## src/rtl/countdown_pkg.sv

```systemverilog
// countdown_pkg: shared state encoding and constants for the
// down-counting seconds timer.
package countdown_pkg;

  typedef enum logic [1:0] {
    ST_IDLE  = 2'd0,
    ST_RUN   = 2'd1,
    ST_PAUSE = 2'd2,
    ST_DONE  = 2'd3
  } state_t;

  localparam logic [3:0] TENTHS_MAX  = 4'd9;
  localparam int         CLK_DIV_DEF = 5000000;

endpackage

```

## src/rtl/countdown_timer_if.sv

```systemverilog
// countdown_timer_if: command and display bundle between
// panel/software logic and the countdown timer.
interface countdown_timer_if #(
  parameter int SEC_W = 10
);
  logic             load;
  logic [SEC_W-1:0] load_sec;
  logic             start;
  logic             pause;
  logic [SEC_W-1:0] sec;
  logic [3:0]       tenths;
  logic             running;
  logic             done;
  logic             expire;

  modport master (
    output load, load_sec, start, pause,
    input  sec, tenths, running, done, expire
  );

  modport slave (
    input  load, load_sec, start, pause,
    output sec, tenths, running, done, expire
  );
endinterface

```

## src/rtl/countdown_tick_gen.sv

```systemverilog
// countdown_tick_gen: 0.1 s prescaler; tick marks the last
// cycle of each CLK_DIV period while enabled.
module countdown_tick_gen
  import countdown_pkg::*;
#(
  parameter int CLK_DIV = CLK_DIV_DEF
) (
  input  logic clk,
  input  logic rst_n,
  input  logic en,
  input  logic clr,
  output logic tick
);
  localparam int CW =
    (CLK_DIV > 1) ? $clog2(CLK_DIV) : 1;
  localparam logic [CW-1:0] LAST = CW'(CLK_DIV - 1);

  logic [CW-1:0] r_cnt;

  assign tick = en && (r_cnt == LAST);

  always_ff @(posedge clk or negedge rst_n) begin
    if (!rst_n) begin
      r_cnt <= '0;
    end else if (clr) begin
      r_cnt <= '0;
    end else if (en) begin
      r_cnt <= tick ? '0 : r_cnt + CW'(1);
    end
  end
endmodule

```

## src/rtl/countdown_timer.sv

```systemverilog
// countdown_timer: load/start/pause seconds countdown in 0.1 s
// steps; COUNTDOWN_AUTORELOAD_EN restarts from the last load.
module countdown_timer
  import countdown_pkg::*;
#(
  parameter int CLK_DIV = CLK_DIV_DEF,
  parameter int SEC_W   = 10
) (
  input logic               clk,
  input logic               rst_n,
  countdown_timer_if.slave  bus
);
  state_t           r_state;
  state_t           w_state_nxt;
  logic [SEC_W-1:0] r_sec;
  logic [SEC_W-1:0] w_sec_nxt;
  logic [SEC_W-1:0] w_dec_sec;
  logic [3:0]       r_ten;
  logic [3:0]       w_ten_nxt;
  logic [3:0]       w_dec_ten;
  logic             r_running;
  logic             r_done;
  logic             r_expire;
  logic             w_expire_nxt;
  logic             w_tick;
  logic             w_en;
  logic             w_clr;
  logic             w_at_zero;
  logic             w_dec_zero;
  logic             w_reload_ok;
  logic [SEC_W-1:0] w_reload_sec;

`ifdef COUNTDOWN_AUTORELOAD_EN
  logic [SEC_W-1:0] r_reload;

  always_ff @(posedge clk or negedge rst_n) begin
    if (!rst_n) begin
      r_reload <= '0;
    end else if (bus.load) begin
      r_reload <= bus.load_sec;
    end
  end

  assign w_reload_sec = r_reload;
  assign w_reload_ok  = |r_reload;
`else
  assign w_reload_sec = '0;
  assign w_reload_ok  = 1'b0;
`endif

  // Prescaler restarts only on a fresh run, not on resume.
  assign w_en  = (r_state == ST_RUN);
  assign w_clr = bus.load |
                 ((r_state == ST_IDLE) & bus.start);

  countdown_tick_gen #(
    .CLK_DIV (CLK_DIV)
  ) u_tick (
    .clk   (clk),
    .rst_n (rst_n),
    .en    (w_en),
    .clr   (w_clr),
    .tick  (w_tick)
  );

  assign w_at_zero = (r_sec == '0) && (r_ten == 4'd0);

  always_comb begin
    w_dec_sec = r_sec;
    w_dec_ten = r_ten;
    if (r_ten != 4'd0) begin
      w_dec_ten = r_ten - 4'd1;
    end else if (r_sec != '0) begin
      w_dec_sec = r_sec - SEC_W'(1);
      w_dec_ten = TENTHS_MAX;
    end
  end

  assign w_dec_zero = (w_dec_sec == '0) &&
                      (w_dec_ten == 4'd0);

  always_comb begin
    w_state_nxt  = r_state;
    w_sec_nxt    = r_sec;
    w_ten_nxt    = r_ten;
    w_expire_nxt = 1'b0;
    if (bus.load) begin
      w_state_nxt = ST_IDLE;
      w_sec_nxt   = bus.load_sec;
      w_ten_nxt   = 4'd0;
    end else begin
      unique case (r_state)
        ST_RUN: begin
          if (w_tick) begin
            w_sec_nxt = w_dec_sec;
            w_ten_nxt = w_dec_ten;
            if (w_dec_zero) begin
              w_expire_nxt = 1'b1;
              if (w_reload_ok) begin
                w_sec_nxt = w_reload_sec;
                w_ten_nxt = 4'd0;
              end else begin
                w_state_nxt = ST_DONE;
              end
            end
          end
          // Expiry outranks a coincident pause.
          if (bus.pause && (w_state_nxt == ST_RUN)) begin
            w_state_nxt = ST_PAUSE;
          end
        end
        ST_IDLE, ST_PAUSE: begin
          if (bus.start) begin
            if (w_at_zero) begin
              w_state_nxt  = ST_DONE;
              w_expire_nxt = 1'b1;
            end else begin
              w_state_nxt = ST_RUN;
            end
          end
        end
        ST_DONE: begin
        end
      endcase
    end
  end

  always_ff @(posedge clk or negedge rst_n) begin
    if (!rst_n) begin
      r_state   <= ST_IDLE;
      r_sec     <= '0;
      r_ten     <= 4'd0;
      r_expire  <= 1'b0;
      r_running <= 1'b0;
      r_done    <= 1'b0;
    end else begin
      r_state   <= w_state_nxt;
      r_sec     <= w_sec_nxt;
      r_ten     <= w_ten_nxt;
      r_expire  <= w_expire_nxt;
      r_running <= (w_state_nxt == ST_RUN);
      r_done    <= (w_state_nxt == ST_DONE);
    end
  end

  assign bus.sec     = r_sec;
  assign bus.tenths  = r_ten;
  assign bus.running = r_running;
  assign bus.done    = r_done;
  assign bus.expire  = r_expire;
endmodule

```

## src/flat_wrapper.sv

```systemverilog
// flat-port wrapper written by rule: the top's interface ports become plain ports
module countdown_timer_flat import countdown_pkg::*;
#(
  parameter int CLK_DIV = CLK_DIV_DEF,
  parameter int SEC_W   = 10
)
  (clk, rst_n, bus_load, bus_load_sec, bus_start, bus_pause, bus_sec, bus_tenths, bus_running, bus_done, bus_expire);
  countdown_timer_if #(.SEC_W(SEC_W)) bus_i ();
  input logic clk;
  input logic rst_n;
  input wire logic [$bits(bus_i.load)-1:0] bus_load;
  input wire logic [$bits(bus_i.load_sec)-1:0] bus_load_sec;
  input wire logic [$bits(bus_i.start)-1:0] bus_start;
  input wire logic [$bits(bus_i.pause)-1:0] bus_pause;
  output wire logic [$bits(bus_i.sec)-1:0] bus_sec;
  output wire logic [$bits(bus_i.tenths)-1:0] bus_tenths;
  output wire logic [$bits(bus_i.running)-1:0] bus_running;
  output wire logic [$bits(bus_i.done)-1:0] bus_done;
  output wire logic [$bits(bus_i.expire)-1:0] bus_expire;
  assign bus_i.load = bus_load;
  assign bus_i.load_sec = bus_load_sec;
  assign bus_i.start = bus_start;
  assign bus_i.pause = bus_pause;
  assign bus_sec = bus_i.sec;
  assign bus_tenths = bus_i.tenths;
  assign bus_running = bus_i.running;
  assign bus_done = bus_i.done;
  assign bus_expire = bus_i.expire;
  countdown_timer #(.CLK_DIV(CLK_DIV), .SEC_W(SEC_W)) u_core (.clk(clk), .rst_n(rst_n), .bus(bus_i));
endmodule
```

## config.mk

```make
export PLATFORM = asap7
export DESIGN_NAME = countdown_timer_flat
export DESIGN_NICKNAME = d
export VERILOG_FILES = /design/src/rtl/countdown_pkg.sv /design/src/rtl/countdown_timer_if.sv /design/src/rtl/countdown_tick_gen.sv /design/src/rtl/countdown_timer.sv /design/src/flat_wrapper.sv
export SDC_FILE = /design/constraint.sdc
export NUM_CORES = 1
export LEC_CHECK = 0
export BUFFER_PORTS_ARGS = -buffer_cell BUFx4_ASAP7_75t_R
export CAP_MARGIN = 20
export CELL_PAD_IN_SITES_DETAIL_PLACEMENT = 0
export CELL_PAD_IN_SITES_GLOBAL_PLACEMENT = 2
export CORE_ASPECT_RATIO = 1.25
export CORE_UTILIZATION = 40
export CORNER = TC
export DETAILED_ROUTE_END_ITERATION = 10
export GPL_TIMING_DRIVEN = 0
export MAX_ROUTING_LAYER = M5
export PLACE_DENSITY = 0.88
export SLEW_MARGIN = 15
export SYNTH_ARGS = -nofsm -noshare
export SYNTH_HDL_FRONTEND = slang
export SYNTH_SLANG_ARGS = --single-unit
```

## constraint.sdc

```tcl
# times in ps, capacitances in fF
create_clock -name clk -period 1010 [get_ports clk]
set_input_delay 202 -clock clk [delete_from_list [all_inputs] [get_ports clk]]
set_output_delay 202 -clock clk [all_outputs]
set_load 2 [all_outputs]
```

== Yosys cells after proc, flatten, opt, wreduce, memory -nomap -nowiden ==
Cells that the tools add are included.
Widths: inputs -> output; s select.

* Bits in registers: 42
* Input port bits: 15
* Output and inout port bits: 17
* Logic and storage cells: 62

* Add/subtract/negate cells: 3
* Eq/ne operators: 6
* Muxes and demuxes: 28
* Bitwise gates (word level): 2
* Reductions and logical operators: 16

{| class="wikitable"
|+ Operators by type and width
! cell !! count
|-
| $mux 23 || 3
|-
| $mux 10 || 5
|-
| $add 23x1->23 const B || 1
|-
| $eq 23x23->1 const B || 1
|-
| $logic_not 10->1 || 2
|-
| $mux 4 || 5
|-
| $mux 2 || 8
|-
| $reduce_bool 10->1 || 1
|-
| $sub 10x1->10 const B || 1
|-
| $logic_not 4->1 || 2
|-
| $eq 2x1->1 const B || 3
|-
| $reduce_bool 2->1 || 3
|-
| $mux 1 || 5
|-
| $eq 2x2->1 const B || 2
|-
| $logic_and 1x1->1 || 4
|-
| $pmux 2 s2 || 1
|-
| $reduce_bool 4->1 || 1
|-
| $sub 4x1->4 const B || 1
|-
| $logic_not 2->1 || 1
|-
| $pmux 1 s2 || 1
|-
| $reduce_and 2->1 || 1
|-
| $reduce_or 2->1 || 1
|-
| $and 1x1->1 || 1
|-
| $or 1x1->1 || 1
|}

== Depth between registers and ports, before layout ==
* Depth in word-level cells: 15
* Depth in mapped cells: 9
* Gate-level depth less buffers: 7

== By module ==
A second synthesis with hierarchy kept.

* Cell total of the unflattened synthesis: 314
* Area, all modules: 41.801 µm²

{| class="wikitable"
|+ By module, submodules not included
! module !! instances !! cells an instance !! area each (µm²) !! seq. area each (µm²)
|-
| countdown_tick_gen || 1 || 163 || 22.205 || 8.719
|-
| countdown_timer || 1 || 151 || 19.596 || 7.203
|}

== Worst setup path before layout ==
Ideal clock, no wire load.

* Path type: input -> register
* Start point: input port bus_start
* End point: register u_core.u_tick.r_cnt[19]
* Setup time: 18.5 ps
* Arrival: 411.8 ps
* Data required time: 991.5 ps
* Path slack: 579.7 ps
* Stages: 7
* Buffers on the path: 1
* Cell sequence: OAI21x1 -> AO211x2 -> OR4x1 -> BUFx6f -> OR4x1 -> XOR2x2 -> AND2x4

* Cells in the longest elaborated chain, start to end: 3
* Elaborated cells between the ends (all ways): 4
* Classes of those cells: 1 x mux; 2 x bitwise; 1 x reduce/logical

{| class="wikitable"
|+ Ends and longest elaborated chain
! what !! RTL line !! RTL
|-
| start, declared || flat_wrapper.sv:13 || <nowiki>input wire logic [$bits(bus_i.start)-1:0] bus_start;</nowiki>
|-
| $and 1x1->1 (*) || countdown_timer.sv:54 || <nowiki>((r_state == ST_IDLE) & bus.start);</nowiki>
|-
| $or 1x1->1 (*) || countdown_timer.sv:53 || <nowiki>assign w_clr = bus.load |</nowiki>
|-
| $mux 23 / $reduce_bool 2->1 (equally long branches) || -- ||
|-
| end signal, assigned || countdown_tick_gen.sv:28 || <nowiki>r_cnt <= tick ? '0 : r_cnt + CW'(1);</nowiki>
|-
| end, declared || countdown_tick_gen.sv:18 || <nowiki>logic [CW-1:0] r_cnt;</nowiki>
|}

Every way passes the cells marked *; elsewhere a longest branch is shown, timed or not.
A chain may end at the register's enable or synchronous reset.

== Worst setup path after layout ==
Same ends and word-level chain as after synthesis.

==> metrics.md <==
| Metric | Value |
|---|---|
| Outcome | completed |
| CP Data Arrival Time | around 450 ps |
| Number of vias per cell | between 6 and 7 |
| Final period util | just over 40% |
| DRC | 0 |
| CP Data Required Time | 1051 ps |
| FF-to-FF setup slack | 606 ps |
| MaxCap Viol Count | 0 |
| Final nets | 360 |
| Worst Tran Pin Value | 103.6 ps |
| Largest net degree at the start of global routing | 43 |
| Vias in the first global route | 2410 |
| Worst slew margin | approximately two thirds |
| Synth Cell Area | roughly 37 µm² |
| CTS Sinks | 42 |
| Static leakage | approximately 33 nW |
| Vias | 2597 |
| Fillers | ~540 |
| # IOs | 32 |
| Fin crit period | just over 400 ps |
| Hold path start | u_core.u_tick.r_cnt[8] |
| # setup viols final | 0 |
| Ys flop type | DFFASRHQNx1 |
| Seq/Total Area, Yosys | between 40 and 50% |
| Crit path max fanout | 10 |
| Cts hold-fix bufs | 0 |
| Global-route wire length before repair | roughly 1200 µm |
| Final Hold Viols | 0 |
| Top cells by area, synth | DFFASRHQNx1 43%, OAI21x1 5.0%, AND2x2 5.0% |
| Yosys top cell by area | DFFASRHQNx1 |
| Post-Syn Instances | 266 |
| Worst hold path depth | 1 |
| Drt wl/cell | around 1.7 µm |
| CP dominant cell by count | OR4x1 |
| Crit end category | flip-flop |
| Post-layout util | between 40% and 50% |
| Setup Buffers After CTS | 0 |
| Die Wd | ~11 µm |
| CTS tree | done |
| Ys async rst share | 100.0% |
| Clk Latency, worst-skew pair | 57 ps |
| Reg-to-Reg Start | u_core.u_tick.r_cnt[0] |
| Worst path max stage delay | approximately 45 ps |
| Synthesis-stage register bit count | between 40 and 50 |
| Detailed Route Iter0 Violations | 58 |
| Slew Viols, Final | 0 |
| Buffers on Ports | 31 |
| Critical path cell sequence | BUFx4, OAI21x1, AO211x2, OR4x1, BUFx6f, OR4x1, XOR2x2, AND2x4 |
| GP Congestion | 0.5876 |
| RSZ-0062 raised after global routing | false |
| Share of layout cells above drive strength 1 | about a third |
| Post-detail-place hpwl | between 500 and 600 µm |
| DIE HEIGHT | between 10 and 15 µm |
| Max VDD drop | slightly below 0.0005 V |
| Cts bufs inserted | 5 |
| GR Overflow Total | 0 |
| Antenna diodes | 0 |
| CP Class | input port to flip-flop |
| Cell row count | 39 |
| # H-tree levels | 2 |
| Setup Skew | between 7 and 8 ps |
| Hold Path Sink | u_core.u_tick.r_cnt[8] |
| Max Freq | about 2.4 GHz |
| Post-Syn Area per Cell | 0.1393 µm² |
| Setup TNS | 0 ps |
| R2R cell count | 8 |
| Crit-path slowest cell | OR4x1 |
| R2R Path End | u_core.u_tick.r_cnt[19] |
| Synth unique cells | 32 |
| PnR Total Power | between 0.00007 and 0.00008 W |
| Worst hold path class | flip-flop to flip-flop |
| Die area | between 100 and 150 µm² |
| Yosys warning total | 1 |
| Initial Util | approximately two fifths |
| Most numerous cell in the Yosys netlist | DFFASRHQNx1 |
| Area Growth Syn to Fin | 20.90% |
| Core area | roughly 90 µm² |
| Total GRT Usage | approximately 8.7% |
| Worst-case clock buffer depth | 2 |
| Synth cell count leaders | 42 x DFFASRHQNx1, 28 x INVx1, 21 x AND2x2, 21 x AND3x1 |
| ANT nets after route | 0 |
| CTS root buffer | BUFx2 |
| DRT Pass-1 Iters | 3 |
| Critical path startpoint category | input port |
| Post-synth top area share | a little over two fifths |
| DRT Wirelength | about 710 µm |
| Power per Cell Area | ~1700 nW/µm² |
| CTS clk-pin slew, worst paths | roughly 36 ps |
| Post-cts gate resize count | 0 |
logic make-up after synthesis:
| logic type | count (synthesis) | synth area share [%] |
|---|---|---|
| XOR/XNOR | 13 | 5.667 |
| buffers and inverters | 38 | 5.588 |
| AND/OR/NAND/NOR | 111 | 27.78 |
| flip-flops | 42 | 42.98 |
| AO/OA/AOI/OAI | 61 | 17.87 |
| other | 1 | 0.1181 |
layer usage:
metal / track usage (%) / wire length [µm] / up-vias
M1: - / - / 1028
M3: 14.21 / 382 / 92
M6: - / 0 / 0
M7: - / 0 / -
M5: 1.925 / 18 / 0
M4: 1.777 / 46 / 23
M2: 14.57 / 261 / 1454
cell usage in the layout (no fill, tap or decap), types with 2 or more instances in the layout:
| cell | Yosys | routed |
|---|---|---|
| AND2x2 | 21 | 21 |
| OR4x1 | 4 | 4 |
| BUFx2 | 6 | 13 |
| BUFx3 | 3 | 3 |
| TIEHIx1 | 1 | 42 |
| OR3x1 | 17 | 17 |
| NAND2x1 | 11 | 11 |
| AOI21x1 | 5 | 5 |
| NOR2x1 | 10 | 10 |
| BUFx4 | 0 | 31 |
| XNOR2x2 | 5 | 5 |
| OR2x2 | 5 | 5 |
| AO21x1 | 17 | 17 |
| OR3x2 | 2 | 2 |
| OAI21x1 | 16 | 16 |
| AND4x1 | 14 | 14 |
| OA211x2 | 6 | 6 |
| INVx1 | 28 | 28 |
| DFFASRHQNx1 | 42 | 42 |
| XOR2x2 | 7 | 7 |
| OA21x2 | 14 | 14 |
| AND3x1 | 21 | 21 |
worst max-delay path by stage:
stage,from,depth (start not counted),end
3_5_place_dp,bus_start,8,u_core.u_tick.r_cnt[19]
5_1_grt,u_core.u_tick.r_cnt[0],8,u_core.u_tick.r_cnt[19]
2_1_floorplan,bus_start,7,u_core.u_tick.r_cnt[19]
4_1_cts,bus_start,8,u_core.u_tick.r_cnt[19]
6_report,bus_start,8,u_core.u_tick.r_cnt[19]
3_3_place_gp,bus_start,8,u_core.u_tick.r_cnt[19]
state kept, by name, indices dropped and copies added, names as in the netlist:
register / cells
u_core.bus.running: 1
u_core.u_tick.r_cnt: 23
u_core.bus.tenths: 4
u_core.r_state: 2
u_core.bus.expire: 1
u_core.bus.done: 1
u_core.bus.sec: 10
critical path: cells and delay by family:
family | cells | cell delay (ps)
AO/OA/AOI/OAI | 2 | 59
XOR/XNOR | 1 | 36
buffers and inverters | 2 | 48
AND/OR/NAND/NOR | 3 | 103
metrics by stage:
stage,worst slack (ps),instance area (µm²),cells,hold WS (ps)
finish,600.0,44.79,423,71.13
global route,599.5,44.79,423,73.35
CTS,600.8,44.79,423,71.39
detailed placement,541.2,44.28,416,73.95
global placement,541.0,44.28,416,72.82
floorplan,579.7,38.84,307,70.71
layout make-up:
cell class / count / area (µm²) / share of cell area [%]
Multi-Input combinational cell: 185 / 19.01 / 42.45
Inverter: 28 / 1.225 / 2.734
Tap cell: 78 / 2.274 / 5.078
Sequential cell: 42 / 15.92 / 35.55
Tie cell: 42 / 1.837 / 4.102
Clock buffer: 7 / 0.5103 / 1.139
Buffer: 10 / 0.8456 / 1.888
Timing Repair Buffer: 31 / 3.164 / 7.064
power breakdown:
group          internal [W]  switching, W
combinational    0.00000875    0.00000950
sequential        0.0000322    0.00000254
clock            0.00000700     0.0000153
Note: power is estimated with default switching activity, not from simulation.
